**config.mk**
```make
export PLATFORM = ihp-sg13g2
export DESIGN_NAME = hazard_ctrl_unit
export DESIGN_NICKNAME = d
export VERILOG_FILES = /design/src/rtl/hazard_ctrl_unit.sv
export SDC_FILE = /design/constraint.sdc
export NUM_CORES = 1
export LEC_CHECK = 0
export BUFFER_PORTS_ARGS = -buffer_cell sg13g2_buf_2
export CAP_MARGIN = 20
export CORE_UTILIZATION = 49
export DETAILED_ROUTE_END_ITERATION = 10
export MAX_ROUTING_LAYER = Metal4
export PLACE_DENSITY = 0.89
export REMOVE_ABC_BUFFERS = 1
export SLEW_MARGIN = 20
export SYNTH_ARGS = -nofsm -noshare
export SYNTH_HDL_FRONTEND = slang
export SYNTH_SLANG_ARGS = --single-unit
```
**constraint.sdc**
```tcl
create_clock -name clk -period 1.1 [get_ports clk]
set_input_delay 0.165 -clock clk [delete_from_list [all_inputs] [get_ports clk]]
set_output_delay 0.165 -clock clk [all_outputs]
set_load 0.1 [all_outputs]
```
**src/rtl/hazard_ctrl_unit.sv**
```systemverilog
// rtl/hazard_ctrl_unit.sv - pipeline hazard controller: branch flush, load-use and memory stalls
// Drives per-stage flush/stall vectors and the PC hold, and keeps saturating event counters.
module hazard_ctrl_unit #(
  parameter int STAGES       = 3,
  parameter int BR_STAGE     = 1,
  parameter int DELAY_SLOT   = 0,
  parameter int FLUSH_CYCLES = 1,
  parameter int LU_CYCLES    = 1,
  parameter int REG_W        = 5,
  parameter int CNT_W        = 16
) (
  input  logic              clk,
  input  logic              rst_n,
  input  logic              branch_do,
  input  logic              mem_busy,
  input  logic              ex_is_load,
  input  logic [REG_W-1:0]  ex_rd,
  input  logic [REG_W-1:0]  id_rs,
  input  logic [REG_W-1:0]  id_rt,
  input  logic              id_use_rs,
  input  logic              id_use_rt,
  output logic [STAGES-1:0] flush_o,
  output logic [STAGES-1:0] stall_o,
  output logic              pc_hold_o,
  output logic              pc_sel_br_o,
  output logic              bubble_o,
  output logic              busy_o,
  output logic [CNT_W-1:0]  flush_cnt_o,
  output logic [CNT_W-1:0]  stall_cnt_o
);

  typedef enum logic [1:0] {RUN, FLUSH, LU_STALL, MEM_WAIT} state_e;

  localparam int CMAX = (FLUSH_CYCLES > LU_CYCLES) ? FLUSH_CYCLES : LU_CYCLES;
  localparam int CW   = $clog2(CMAX + 1);

  // Younger stages are cleared; the delay-slot stage survives when enabled.
  function automatic logic [STAGES-1:0] fmask_f();
    logic [STAGES-1:0] m;
    m = '0;
    for (int s = 0; s < STAGES; s++) begin
      if (s < BR_STAGE && !(DELAY_SLOT != 0 && s == BR_STAGE - 1)) m[s] = 1'b1;
    end
    return m;
  endfunction

  localparam logic [STAGES-1:0] FMASK   = fmask_f();
  localparam logic [CW-1:0]     FC_INIT = CW'(FLUSH_CYCLES - 1);
  localparam logic [CW-1:0]     LU_INIT = CW'(LU_CYCLES - 1);

  state_e            state_q, state_d;
  logic [CW-1:0]     cnt_q, cnt_d;
  logic              pend_br_q, pend_br_d;
  logic [CNT_W-1:0]  flush_cnt_q, flush_cnt_d;
  logic [CNT_W-1:0]  stall_cnt_q, stall_cnt_d;

  logic [STAGES-1:0] flush_v, stall_v;
  logic              pc_hold_v, pc_sel_v, bubble_v;
  logic              br_evt, lu_evt, lu_hazard;

  assign lu_hazard = ex_is_load && (ex_rd != '0) &&
                     ((id_use_rs && (id_rs == ex_rd)) || (id_use_rt && (id_rt == ex_rd)));

  always_comb begin
    state_d     = state_q;
    cnt_d       = cnt_q;
    pend_br_d   = pend_br_q;
    flush_v     = '0;
    stall_v     = '0;
    pc_hold_v   = 1'b0;
    pc_sel_v    = 1'b0;
    bubble_v    = 1'b0;
    br_evt      = 1'b0;
    lu_evt      = 1'b0;
    flush_cnt_d = flush_cnt_q;
    stall_cnt_d = stall_cnt_q;

    unique case (state_q)
      RUN: begin
        if (mem_busy) begin
          stall_v   = '1;
          pc_hold_v = 1'b1;
          pend_br_d = branch_do;
          state_d   = MEM_WAIT;
        end else if (branch_do) begin
          br_evt = 1'b1;
        end else if (lu_hazard) begin
          lu_evt = 1'b1;
        end
      end
      FLUSH: begin
        // branch_do here comes from a slot being flushed, so it is ignored
        if (mem_busy) begin
          stall_v   = '1;
          pc_hold_v = 1'b1;
        end else begin
          flush_v = FMASK;
          if (cnt_q == CW'(1)) state_d = RUN;
          else                 cnt_d   = cnt_q - CW'(1);
        end
      end
      LU_STALL: begin
        if (mem_busy) begin
          stall_v   = '1;
          pc_hold_v = 1'b1;
          pend_br_d = 1'b0;
          state_d   = MEM_WAIT;
        end else if (branch_do) begin
          br_evt = 1'b1;
        end else begin
          stall_v[0] = 1'b1;
          pc_hold_v  = 1'b1;
          bubble_v   = 1'b1;
          if (cnt_q == CW'(1)) state_d = RUN;
          else                 cnt_d   = cnt_q - CW'(1);
        end
      end
      MEM_WAIT: begin
        if (mem_busy) begin
          stall_v   = '1;
          pc_hold_v = 1'b1;
          pend_br_d = pend_br_q | branch_do;
        end else begin
          state_d   = RUN;
          pend_br_d = 1'b0;
          br_evt    = pend_br_q;
        end
      end
      default: state_d = RUN;
    endcase

    if (br_evt) begin
      flush_v  = FMASK;
      pc_sel_v = 1'b1;
      if (FLUSH_CYCLES > 1) begin
        state_d = FLUSH;
        cnt_d   = FC_INIT;
      end else begin
        state_d = RUN;
      end
      if (flush_cnt_q != '1) flush_cnt_d = flush_cnt_q + CNT_W'(1);
    end

    if (lu_evt) begin
      stall_v[0] = 1'b1;
      pc_hold_v  = 1'b1;
      bubble_v   = 1'b1;
      if (LU_CYCLES > 1) begin
        state_d = LU_STALL;
        cnt_d   = LU_INIT;
      end
    end

    if ((|stall_v) && (stall_cnt_q != '1)) stall_cnt_d = stall_cnt_q + CNT_W'(1);
  end

  always_ff @(posedge clk) begin
    if (!rst_n) begin
      state_q     <= RUN;
      cnt_q       <= '0;
      pend_br_q   <= 1'b0;
      flush_cnt_q <= '0;
      stall_cnt_q <= '0;
    end else begin
      state_q     <= state_d;
      cnt_q       <= cnt_d;
      pend_br_q   <= pend_br_d;
      flush_cnt_q <= flush_cnt_d;
      stall_cnt_q <= stall_cnt_d;
    end
  end

  // Everything is forced low while reset is held, independent of flop contents.
  assign flush_o     = rst_n ? flush_v : '0;
  assign stall_o     = rst_n ? stall_v : '0;
  assign pc_hold_o   = rst_n & pc_hold_v;
  assign pc_sel_br_o = rst_n & pc_sel_v;
  assign bubble_o    = rst_n & bubble_v;
  assign busy_o      = rst_n & (state_q != RUN);
  assign flush_cnt_o = rst_n ? flush_cnt_q : '0;
  assign stall_cnt_o = rst_n ? stall_cnt_q : '0;

endmodule

```
== Word level (Yosys, flattened, before mapping) ==
Cells that the tools add are included.
Widths: inputs -> output; s select.

* Word-level logic and storage cells: 89
* Input bits: 22
* Register bits: 36

* Eq/ne operators: 13
* Add/sub/neg operators: 3
* Reduce and logical (&&, ||, !) cells: 19
* Muxes and demuxes: 43
* Bitwise logic cells: 6

{| class="wikitable"
|+ Operators by type and width
! kind !! number
|-
| $add 16x1->16 const B || 2
|-
| $mux 16 || 2
|-
| $ne 16x16->1 const B || 2
|-
| $mux 1 || 24
|-
| $mux 2 || 7
|-
| $mux 3 || 4
|-
| $eq 5x5->1 || 2
|-
| $ne 2x2->1 const B || 5
|-
| $pmux 2 s4 || 1
|-
| $reduce_and 4->1 || 2
|-
| $pmux 1 s2 || 3
|-
| $pmux 3 s2 || 1
|-
| $reduce_or 3->1 || 2
|-
| $logic_and 1x1->1 || 5
|-
| $reduce_bool 5->1 || 1
|-
| $and 1x1->1 || 4
|-
| $eq 2x2->1 const B || 2
|-
| $reduce_and 2->1 || 2
|-
| $reduce_bool 2->1 || 2
|-
| $reduce_or 2->1 || 2
|-
| $ne 3x3->1 const B || 1
|-
| $pmux 1 s3 || 1
|-
| $reduce_bool 3->1 || 1
|-
| $eq 2x1->1 const B || 1
|-
| 5 further kinds || 5
|}

== Logic depth before layout (Yosys ltp) ==
Gate-level depths: netlist of the first run.

* Depth after elaboration: 11
* Depth in mapped cells: 8
* Depth with buffers taken out: 6

== Worst setup path after synthesis of the first run ==
No wires, ideal clock.

* Kind: input -> output
* Start: input port rst_n
* End: output port stall_o[2]
* Slack: -0.772 ns
* Arrival: 1.707 ns
* Stages: 6
* Cell sequence: buf_1 -> inv_1 -> buf_8 -> buf_1 -> nor2_1 -> buf_1

* Cells in the longest elaborated chain, start to end: 1

{| class="wikitable"
|+ RTL lines
! element !! line !! source
|-
| start: declaration || 13 || <nowiki>input logic rst_n,</nowiki>
|-
| $mux 3 || 175 || <nowiki>assign stall_o = rst_n ? stall_v : '0;</nowiki>
|-
| end: declaration || 23 || <nowiki>output logic [STAGES-1:0] stall_o,</nowiki>
|}

No other way between the ends.

== Worst setup path in the final report of the first run ==
* Start: register state_q[1]
* End: register stall_cnt_q[12]

* Cells in the longest elaborated chain, start to end: 6
* Elaborated cells between the ends (all ways): 10
* Classes of those cells: eq/ne: 3; mux: 3; reduce/logical: 4

{| class="wikitable"
|+ RTL lines
! element !! line !! source
|-
| start: declaration || 51 || <nowiki>state_e state_q, state_d;</nowiki>
|-
| start signal: assignment || 165 || <nowiki>state_q <= state_d;</nowiki>
|-
| $eq 2x2->1 (tied with other cells) || 78 || <nowiki>unique case (state_q)</nowiki>
|-
| $reduce_or 3->1 (no source line) || -- ||
|-
| $pmux 3 s2 || 78 ||
|-
| $mux 1 || 144 || <nowiki>if (lu_evt) begin</nowiki>
|-
| $reduce_or 3->1 * || 154 || <nowiki>if ((|stall_v) && (stall_cnt_q != '1)) stall_cnt_d = stall_cnt_q + CNT_W'(1);</nowiki>
|-
| $logic_and 1x1->1 * || 154 ||
|-
| end signal: assignment || 169 || <nowiki>stall_cnt_q <= stall_cnt_d;</nowiki>
|-
| end: declaration || 55 || <nowiki>logic [CNT_W-1:0] stall_cnt_q, stall_cnt_d;</nowiki>
|}

Mark *: on every way between the ends. The rest lies on a longest branch, timed or not.
A chain may end at the register's enable or synchronous reset.

==> impl_metrics.py, run 1 <==
metrics = {
    "grt": {
        "top_usage_layer": "Metal2",
        "grt_pass1_wl_mm": 23.5,
        "grt.metal3_usage_pct": 17.3,
        "antenna_found_initial": 0,
        "grt_pass1_vias": 3011,
        "grt_max_degree": 9,
        "grt.total_usage_pct": 19.1,
        "grt_overflow_total": 0,
        "grtUsagemetal4_pct": 4.55,
        "use_metal2_pct": 35.9,
    },
    "clock_tree": {
        "htreeDepth": 3,
        "cts_num_sinks": 36,
        "cts_tree": "built",
        "cts_hold_buffers": 0,
        "path_clk_slew_ns": 0.05,
        "numCtsBuffers": 9,
        "cts.path.max_buffers": 2,
        "cts-root-buf": "buf_4",
        "clk_latency_ns": 0.25,
    },
    "pwr": {
        "ir_drop_mv": 7.87,
        "power.density_nw_per_um2": 415,
        "p_leak_nw": 143,
        "power.total_w": 0.00317,
    },
    "die": {
        "die_h_um": 127,
        "tap_cells": 0,
        "die-area_um2": 16100,
        "die_x_um": 127,
        "rows": 23,
        "ios": 64,
        "core_area_um2": 7930,
        "initial_core_util_pct": 52.2,
    },
    "detailed_routing": {
        "vias": 3192,
        "drc": 0,
        "wl_per_cell_um": 40.6,
        "ant_nets": 0,
        "wirelength_mm": 18.6,
        "viasPerCell": 6.97,
        "dr.first_iter.drc_count": 447,
        "drt-pass1-iter-count": 5,
    },
    "synthesis": {
        "synth-compound-area-share_pct": 6.66,
        "yosysWarnings": 1,
        "yosysUniqueCellTypes": 34,
        "synth_mux_area_share_pct": 5.70,
        "yosys.area_share.xor_xnor_pct": 7.01,
        "synth_comb_area_leader": "simple AND/OR/NAND/NOR gates",
        "synth-seq-cells": 36,
        "avgSynthCellArea_um2": 15.6,
        "seq_area_frac_synth_pct": 42.6,
        "syn_area_um2": 4140,
        "synthCells": 266,
        "synthSimpleGateAreaFrac_pct": 31.5,
    },
    "worst_setup_path": {
        "reg2reg_to": "stall_cnt_q[12]$_SDFFE_PN0P_",
        "critPathRequiredTime_ns": 1.22,
        "r2r_setup_slack_ns": -0.44,
        "path_max_fanout": 5,
        "worstSetupEndpointType": "flop",
        "cp.arrival_ns": 1.66,
        "path_class": "reg2reg",
        "reg2reg_depth": 10,
        "startpoint_type": "flop",
        "r2r-start": "state_q[1]$_SDFFE_PP0P_",
    },
    "timing": {
        "rsz0062_at_grt": "yes",
        "fmax_mhz": 648,
        "fin_worst_skew_ns": 0.0185,
        "drv_fanout": 0,
        "finalHoldViolCount": 0,
        "slew_headroom_pct": 90.1,
        "fin_setup_tns_ns": -11.09,
        "period_needed_ns": 1.54,
        "setup_viol": 42,
        "timing.final.crit_share_pct": 140,
        "worst_slack_ns": -0.443,
        "slew_violations": 0,
        "fin_hold_ws_ns": 0.207,
        "worst_pin_slew_ns": 0.248,
    },
    "place": {
        "place_hpwl_mm": 9.56,
        "place.gp.congestion": 0.597,
        "portBuffers": 61,
    },
    "worst_hold_path": {
        "whs_endpoint": "state_q[0]$_SDFFE_PP0P_",
        "hp-class": "in2reg",
        "hold_depth": 3,
        "hp-start": "rst_n",
    },
    "final_layout": {
        "seq_area_um2": 1770,
        "nNetsFinal": 478,
        "n_antenna_cell": 0,
        "multi_input_area_um2": 2240,
        "area_delta_synth_final_pct": 84.3,
        "n_fill_cell": 110,
        "drive_gt1_share_pct": 33.4,
    },
    "status": {
        "failed_checks": "negative setup slack",
        "status": "finished, violations left",
    },
    "job": {
        "drv_cap": 0,
    },
}
==> synth_stat cells, drive strengths merged <==
library cell  count  area, µm²
or2               1       9.07
a21o              7       88.9
tielo             1       7.26
xnor2             6       87.1
nor4              4       65.3
mux2             13        236
a221oi            1       14.5
and4              3       43.5
and2             36        327
nor3              7       70.8
tiehi             1       7.26
nor2b             3       30.8
nor2             39        283
nand4            10        109
inv              10       56.2
nand2             9       65.3
buf              17        200
nand3            19        172
or3               2       25.4
nand2b            3       27.2
xor2             14        203
a22oi             2       21.7
and3              6       76.2
o21ai             7       63.5
a21oi             9       87.1
dfrbpq           36       1760
==> worst max-delay path by stage <==
stage / start / end / depth (start not counted) / slack, ns
floorplan: state_q[0]$_SDFFE_PP0P_ / stall_cnt_q[15]$_SDFFE_PN0P_ / 5 / -0.99
global placement: ex_rd[2] / stall_o[0] / 8 / -0.22
detailed placement: ex_rd[2] / stall_cnt_q[14]$_SDFFE_PN0P_ / 9 / -0.40
CTS: state_q[1]$_SDFFE_PP0P_ / stall_o[0] / 6 / -0.28
global route: state_q[0]$_SDFFE_PP0P_ / stall_cnt_q[12]$_SDFFE_PN0P_ / 9 / -0.49
finish: state_q[1]$_SDFFE_PP0P_ / stall_cnt_q[12]$_SDFFE_PN0P_ / 10 / -0.44
==> area by class of cell <==
cell class,instances,share of cell area (%)
Clock buffer,9,1.71
Inverter,10,0.785
Multi-Input combinational cell,201,29.3
Clock inverter,4,0.285
Timing Repair Buffer,160,41.0
Tie cell,38,3.61
Sequential cell,36,23.3
==> kinds of logic (layout without fill, tap and decap cells) <==
logic type / after synthesis / after routing
xor+xnor: 20 / 20
flops: 36 / 36
buf+inv: 27 / 183
compound gates: 26 / 26
mux: 13 / 13
simple gates: 142 / 142
other cells: 2 / 38
==> metrics by stage <==
stage	cells	utilization, %	area, µm²	worst slack (ns)
after global routing	458	96.2	7630	-0.495
after detailed placement	414	83.4	6610	-0.399
after global placement	414	83.4	6610	-0.221
final	458	96.2	7630	-0.443
after floorplan	285	-	4200	-0.992
after CTS	450	92.8	7360	-0.282
==> report_power, final <==
part	internal (W)	total, W	switching, W
sequential	0.00179	0.00181	0.0000139
clock	0.000313	0.000743	0.000430
combinational	0.000291	0.000620	0.000329
==> flip-flops by register name, indices dropped and copies added (netlist names) <==
name and count:
cnt_q 1, stall_cnt_q 16, flush_cnt_q 16, pend_br_q 1, state_q 2
==> what timing repair did <==
item                                    CTS  global route
endpoints found under the hold margin     0             0
setup buffers                            24            11
endpoints found under the setup margin   35            52
resized for setup                        56            36
pin swaps                                41            23
==> cell usage in the layout (no fill, tap or decap), drive strengths merged, types with 9 or more instances in the layout <==
master	Yosys	routed
nand2	9	9
xor2	14	14
inv	10	14
a21oi	9	9
nand4	10	10
nand3	19	19
nor2	39	39
tiehi	1	36
mux2	13	13
buf	17	169
and2	36	36
dfrbpq	36	36
==> layer usage <==
metal	wire (µm)	vias up	part of all wire, %
Metal5	0	-	0
Metal4	3560	0	19
Metal3	6850	402	37
Metal2	8190	1517	44
Metal1	-	1273	-
==> worst max-delay path, cell delays in order, from the launching register on <==
cell	delay, ns
dfrbpq_2	0.22
buf_2	0.11
buf_1	0.14
a21oi_1	0.13
o21ai_1	0.07
buf_2	0.14
buf_8	0.10
buf_16	0.07
buf_16	0.07
nand4_1	0.18
mux2_1	0.21
No activity file was read; power rests on OpenSTA's default activity.
==> inputs of run 2 (changes only) <==
--- a/config.mk
+++ b/config.mk
@@ -7,10 +7,10 @@
 export LEC_CHECK = 0
 export BUFFER_PORTS_ARGS = -buffer_cell sg13g2_buf_2
 export CAP_MARGIN = 20
-export CORE_UTILIZATION = 49
+export CORE_UTILIZATION = 40
 export DETAILED_ROUTE_END_ITERATION = 10
 export MAX_ROUTING_LAYER = Metal4
-export PLACE_DENSITY = 0.89
+export PLACE_DENSITY = 0.76
 export REMOVE_ABC_BUFFERS = 1
 export SLEW_MARGIN = 20
 export SYNTH_ARGS = -nofsm -noshare
==> run 2 against run 1 <==
Net effect: the run still ends with negative setup slack unresolved; via count shrank 27%; critical path depth shrank 2; sequential power barely moved; count of clock-buffer cells in the layout is the same; worst hold slack better by 0.066 ns; clock power decreased by 16%; design area decreased by 10%; non-clock buffer count fell by 11; core utilization shrank 27 points; combinational power decreased by 25%; wire length is 49% lower; critical path type is now in2out; critical endpoint is now pc_hold_o; largest power group unchanged.
==> impl_metrics.py, run 2 (synthesized netlist as in run 1, its figures left out) <==
metrics = {
    "status": {
        "status": "finished, violations left",
        "failed_checks": "negative setup slack",
    },
    "clock_tree": {
        "clk_latency_ns": 0.23,
        "htreeDepth": 3,
        "numCtsBuffers": 9,
        "cts.path.max_buffers": 2,
        "cts-root-buf": "buf_4",
        "path_clk_slew_ns": 0.05,
        "cts_num_sinks": 36,
        "cts_tree": "built",
        "cts_hold_buffers": 0,
    },
    "die": {
        "rows": 26,
        "core_area_um2": 9950,
        "tap_cells": 0,
        "die-area_um2": 18700,
        "die_h_um": 137,
        "initial_core_util_pct": 41.6,
        "ios": 64,
        "die_x_um": 137,
    },
    "worst_setup_path": {
        "crit_chain": "buf_8, xor2_1, nor4_2, a22oi_1, o21ai_1, buf_2, and2_2, buf_16",
        "path_class": "in2out",
        "cp_top_family": "simple AND/OR/NAND/NOR gates",
        "path_max_fanout": 3,
        "critPathRequiredTime_ns": 0.94,
        "worstSetupEndpointType": "primary output",
        "cp.arrival_ns": 1.15,
        "slowest_delay_ns": 0.19,
        "crit_buf_inv": 3,
        "r2r_setup_slack_ns": -0.16,
        "slowest_stage": "nor4_2",
        "startpoint_type": "input pin",
    },
    "final_layout": {
        "area_delta_synth_final_pct": 65.8,
        "layout_commonest_cell": "buf_1",
        "layout.cells.most_common_list": "67 x buf_1, 42 x buf_2, 36 x tiehi",
        "nNetsFinal": 467,
        "largest_registers": "flush_cnt_q x16, stall_cnt_q x16, state_q x2",
        "n_antenna_cell": 0,
        "n_fill_cell": 461,
        "drive_gt1_share_pct": 25.7,
    },
    "job": {
        "drv_cap": 0,
    },
    "place": {
        "place.gp.congestion": 0.586,
        "place_hpwl_mm": 7.30,
        "dp_slack_ns": -0.280,
        "portBuffers": 61,
    },
    "grt": {
        "grt_pass1_wl_mm": 15.1,
        "grt_pass1_vias": 2440,
        "grt.total_usage_pct": 9.97,
        "antenna_found_initial": 0,
        "grt_overflow_total": 0,
        "grt_max_degree": 9,
    },
    "timing": {
        "slew_violations": 0,
        "worst_pin_slew_ns": 0.223,
        "slew_headroom_pct": 91.1,
        "setup_viol": 35,
        "timing.final.crit_share_pct": 119,
        "fin_worst_skew_ns": 0.00768,
        "fmax_mhz": 762,
        "drv_fanout": 0,
        "finalHoldViolCount": 0,
        "worst_slack_ns": -0.213,
        "period_needed_ns": 1.31,
        "rsz0062_at_grt": "yes",
    },
    "detailed_routing": {
        "drt-pass1-iter-count": 4,
        "ant_nets": 0,
        "dr.first_iter.drc_count": 109,
        "wirelength_mm": 9.42,
        "wl_metal2_mm": 5.31,
        "wl_per_cell_um": 21.1,
        "wl_metal3_mm": 3.85,
        "wl_metal4_um": 258,
        "vias": 2318,
        "drc": 0,
        "top_layer_used": "Metal4",
        "viasPerCell": 5.19,
    },
    "pwr": {
        "p_leak_nw": 266,
        "ir_drop_mv": 5.17,
        "power.total_w": 0.00289,
        "power.density_nw_per_um2": 421,
    },
    "worst_hold_path": {
        "hp-class": "in2reg",
    },
}
==> run 2: tightest hold or removal path, cell delays in order <==
cell     delay [ns]
buf_2          0.06
buf_2          0.09
a21oi_1        0.04
o21ai_1        0.09
inv_1          0.03
==> run 2: path summary, 6_finish.rpt <==
check	startpoint	end	depth (start not counted)
worst min register to register	flush_cnt_q[14]$_SDFFE_PN0P_	flush_cnt_q[14]$_SDFFE_PN0P_	2
worst max-delay path	ex_rd[4]	pc_hold_o	8
worst min-delay path	mem_busy	cnt_q$_SDFFE_PN0P_	5
worst max register to register	state_q[1]$_SDFFE_PP0P_	stall_cnt_q[12]$_SDFFE_PN0P_	9
==> run 2: area by class of cell <==
type	count	area (µm²)	share of cell area [%]
Multi-Input combinational cell	201	2180	31.8
Clock buffer	9	131	1.90
Timing Repair Buffer	149	2430	35.4
Tie cell	38	276	4.02
Inverter	10	56.2	0.819
Sequential cell	36	1770	25.7
Clock inverter	4	21.8	0.317
==> run 2: per-layer routing <==
layer,up-vias,GRT usage (%)
Metal5,-,-
Metal4,0,0.101
Metal3,44,10.3
Metal2,1032,19.4
Metal1,1242,-
==> run 2: stage by stage <==
| step | utilization, % | instance area [µm²] | cells | TNS (ns) | hold slack (ns) |
|---|---|---|---|---|---|
| floorplan | - | 4200 | 285 | -11.46 | 0.250 |
| global placement | 63.6 | 6330 | 417 | -3.51 | 0.305 |
| detailed placement | 63.6 | 6330 | 417 | -4.56 | 0.327 |
| CTS | 67.7 | 6740 | 440 | -3.03 | 0.260 |
| global route | 69.0 | 6870 | 447 | -7.60 | 0.301 |
| finish | 69.0 | 6870 | 447 | -4.30 | 0.273 |
==> run 2: power breakdown <==
group | switching (W) | total (W) | internal, W
clock | 0.000315 | 0.000625 | 0.000311
sequential | 0.00000883 | 0.00181 | 0.00180
combinational | 0.000250 | 0.000462 | 0.000212
==> run 2: what timing repair did <==
| item | 4_1_cts | 5_1_grt |
|---|---|---|
| endpoints found under the hold margin | 0 | 0 |
| pin swaps | 26 | 13 |
| gates resized for setup | 27 | 13 |
| setup endpoints to repair | 34 | 39 |
| setup buffers | 10 | 9 |
==> inputs of run 3 (changes only) <==
--- a/config.mk
+++ b/config.mk
@@ -9,8 +9,7 @@
 export CAP_MARGIN = 20
 export CORE_UTILIZATION = 40
 export DETAILED_ROUTE_END_ITERATION = 10
-export MAX_ROUTING_LAYER = Metal4
-export PLACE_DENSITY = 0.76
+export PLACE_DENSITY_LB_ADDON = 0.08
 export REMOVE_ABC_BUFFERS = 1
 export SLEW_MARGIN = 20
 export SYNTH_ARGS = -nofsm -noshare
==> run 3 against run 2 <==
Net effect: the run still ends with negative setup slack unresolved; cell count shrank 0.89%; count of clock-buffer cells in the layout is the same; sequential share of layout area hardly changed; register-to-register slack got worse by 0.03 ns; critical path type is now reg2out; largest power group unchanged; core utilization is 0.091 points lower; via count shrank 2.8%; global-route usage shrank 3.1 points; critical path depth shrank 2; clock skew is 0.0045 ns lower.
==> impl_metrics.py, run 3 (synthesized netlist as in run 1, its figures left out) <==
metrics = {
    "grt": {
        "grt.total_usage_pct": 6.92,
        "grt_pass1_vias": 2344,
        "grt_pass1_wl_mm": 14.5,
        "antenna_found_initial": 0,
        "grt_overflow_total": 0,
        "grt_max_degree": 9,
    },
    "detailed_routing": {
        "wl_metal4_um": 125,
        "wl_metal3_mm": 3.84,
        "ant_nets": 0,
        "vias": 2254,
        "wirelength_mm": 9.11,
        "viasPerCell": 5.09,
        "wl_per_cell_um": 20.6,
        "dr.first_iter.drc_count": 115,
        "drc": 0,
        "drt-pass1-iter-count": 4,
        "wl_metal2_mm": 5.14,
    },
    "die": {
        "ios": 64,
        "tap_cells": 0,
        "initial_core_util_pct": 41.6,
        "rows": 26,
        "die-area_um2": 18700,
        "die_x_um": 137,
        "die_h_um": 137,
        "core_area_um2": 9950,
    },
    "final_layout": {
        "n_antenna_cell": 0,
        "nNetsFinal": 463,
        "drive_gt1_share_pct": 25.5,
        "multi_input_area_um2": 2170,
        "final_cell_area_um2": 6860,
        "seq_area_um2": 1770,
        "fin_cells": 443,
        "layout.cells.most_common_list": "63 x buf_1, 39 x buf_2, 36 x tiehi",
        "n_fill_cell": 482,
        "area_delta_synth_final_pct": 65.6,
        "largest_registers": "flush_cnt_q x16, stall_cnt_q x16, state_q x2",
        "layout_commonest_cell": "buf_1",
    },
    "timing": {
        "rsz0062_at_grt": "yes",
        "worst_slack_ns": -0.228,
        "fmax_mhz": 753,
        "worst_pin_slew_ns": 0.231,
        "finalHoldViolCount": 0,
        "slew_violations": 0,
        "fin_worst_skew_ns": 0.00318,
        "period_needed_ns": 1.33,
        "drv_fanout": 0,
        "timing.final.crit_share_pct": 121,
        "slew_headroom_pct": 90.8,
        "setup_viol": 36,
    },
    "place": {
        "place.gp.congestion": 0.479,
        "portBuffers": 61,
        "post_dp_cell_area_um2": 6300,
        "place_hpwl_mm": 7.12,
        "place_inst": 414,
    },
    "clock_tree": {
        "cts-root-buf": "buf_4",
        "numCtsBuffers": 9,
        "cts_num_sinks": 36,
        "path_clk_slew_ns": 0.04,
        "cts_hold_buffers": 0,
        "clk_latency_ns": 0.22,
        "cts.path.max_buffers": 2,
        "htreeDepth": 3,
        "cts_tree": "built",
    },
    "worst_setup_path": {
        "worstSetupEndpointType": "primary output",
        "r2r-start": "state_q[0]$_SDFFE_PP0P_",
        "critPathRequiredTime_ns": 0.94,
        "path_class": "reg2out",
        "path_max_fanout": 3,
        "startpoint_type": "flop",
        "reg2reg_to": "stall_cnt_q[12]$_SDFFE_PN0P_",
        "crit_path_end": "stall_o[0]",
        "r2r_setup_slack_ns": -0.19,
        "cp-startpoint": "state_q[0]$_SDFFE_PP0P_",
        "cp.arrival_ns": 1.16,
        "reg2reg_depth": 9,
    },
    "pwr": {
        "p_leak_nw": 264,
        "ir_drop_mv": 3.32,
        "power.density_nw_per_um2": 420,
    },
    "status": {
        "failed_checks": "negative setup slack",
        "status": "finished, violations left",
    },
    "job": {
        "drv_cap": 0,
    },
    "worst_hold_path": {
        "hp-class": "in2reg",
    },
}
-- run 3: cell types whose count changed in the layout (fill, tap and decap cells not counted), sizes merged --
cell,change
buf,-4
-- run 3: repair_timing --
item,in CTS,in global routing
setup buffers,11,6
gates cloned,0,0
pin swaps,24,9
gates resized for setup,27,17
setup endpoints to repair,36,44
-- run 3: worst min-delay path by stage --
stage / depth (start not counted) / slack, ns / endpoint / startpoint
floorplan: 2 / 0.25 / cnt_q$_SDFFE_PN0P_ / rst_n
global placement: 2 / 0.31 / flush_cnt_q[14]$_SDFFE_PN0P_ / flush_cnt_q[14]$_SDFFE_PN0P_
detailed placement: 2 / 0.32 / flush_cnt_q[14]$_SDFFE_PN0P_ / flush_cnt_q[14]$_SDFFE_PN0P_
CTS: 2 / 0.18 / pend_br_q$_SDFFE_PN0P_ / rst_n
global route: 2 / 0.18 / pend_br_q$_SDFFE_PN0P_ / rst_n
finish: 3 / 0.19 / cnt_q$_SDFFE_PN0P_ / rst_n
-- run 3: routing by layer --
layer	up-vias	GRT usage, %	part of all wire, %
Metal5	-	0	0.022
Metal4	2	0	1.4
Metal3	40	10.1	42
Metal2	973	18.5	56
Metal1	1239	-	-
-- run 3: area by class of cell --
| cell class | count | share of cell area (%) |
|---|---|---|
| Timing Repair Buffer | 145 | 35.4 |
| Clock inverter | 4 | 0.318 |
| Sequential cell | 36 | 25.8 |
| Clock buffer | 9 | 1.91 |
| Tie cell | 38 | 4.02 |
| Inverter | 10 | 0.847 |
| Multi-Input combinational cell | 201 | 31.7 |
-- run 3: power by group --
group          switching (W)  internal (W)
Clock               0.000317      0.000311
Sequential        0.00000761       0.00180
Combinational       0.000243      0.000205
Total               0.000568       0.00231
-- run 3: critical path: stages (launching register included) --
cell,delay [ns]
dfrbpq_2,0.20
nor2_2,0.06
nand4_1,0.17
o21ai_1,0.13
buf_2,0.11
and2_2,0.16
buf_16,0.12
-- run 3: stage by stage --
stage	utilization (%)	hold WS, ns	power [W]	setup WS, ns	setup TNS, ns
6_report	68.9	0.185	0.00288	-0.228	-5.00
3_5_place_dp	63.3	0.323	0.00221	-0.267	-4.97
2_1_floorplan	-	0.250	0.00202	-0.992	-11.46
5_1_grt	68.9	0.182	0.00299	-0.314	-8.52
3_3_place_gp	63.3	0.308	0.00220	-0.234	-4.17
4_1_cts	67.6	0.182	0.00287	-0.230	-4.53
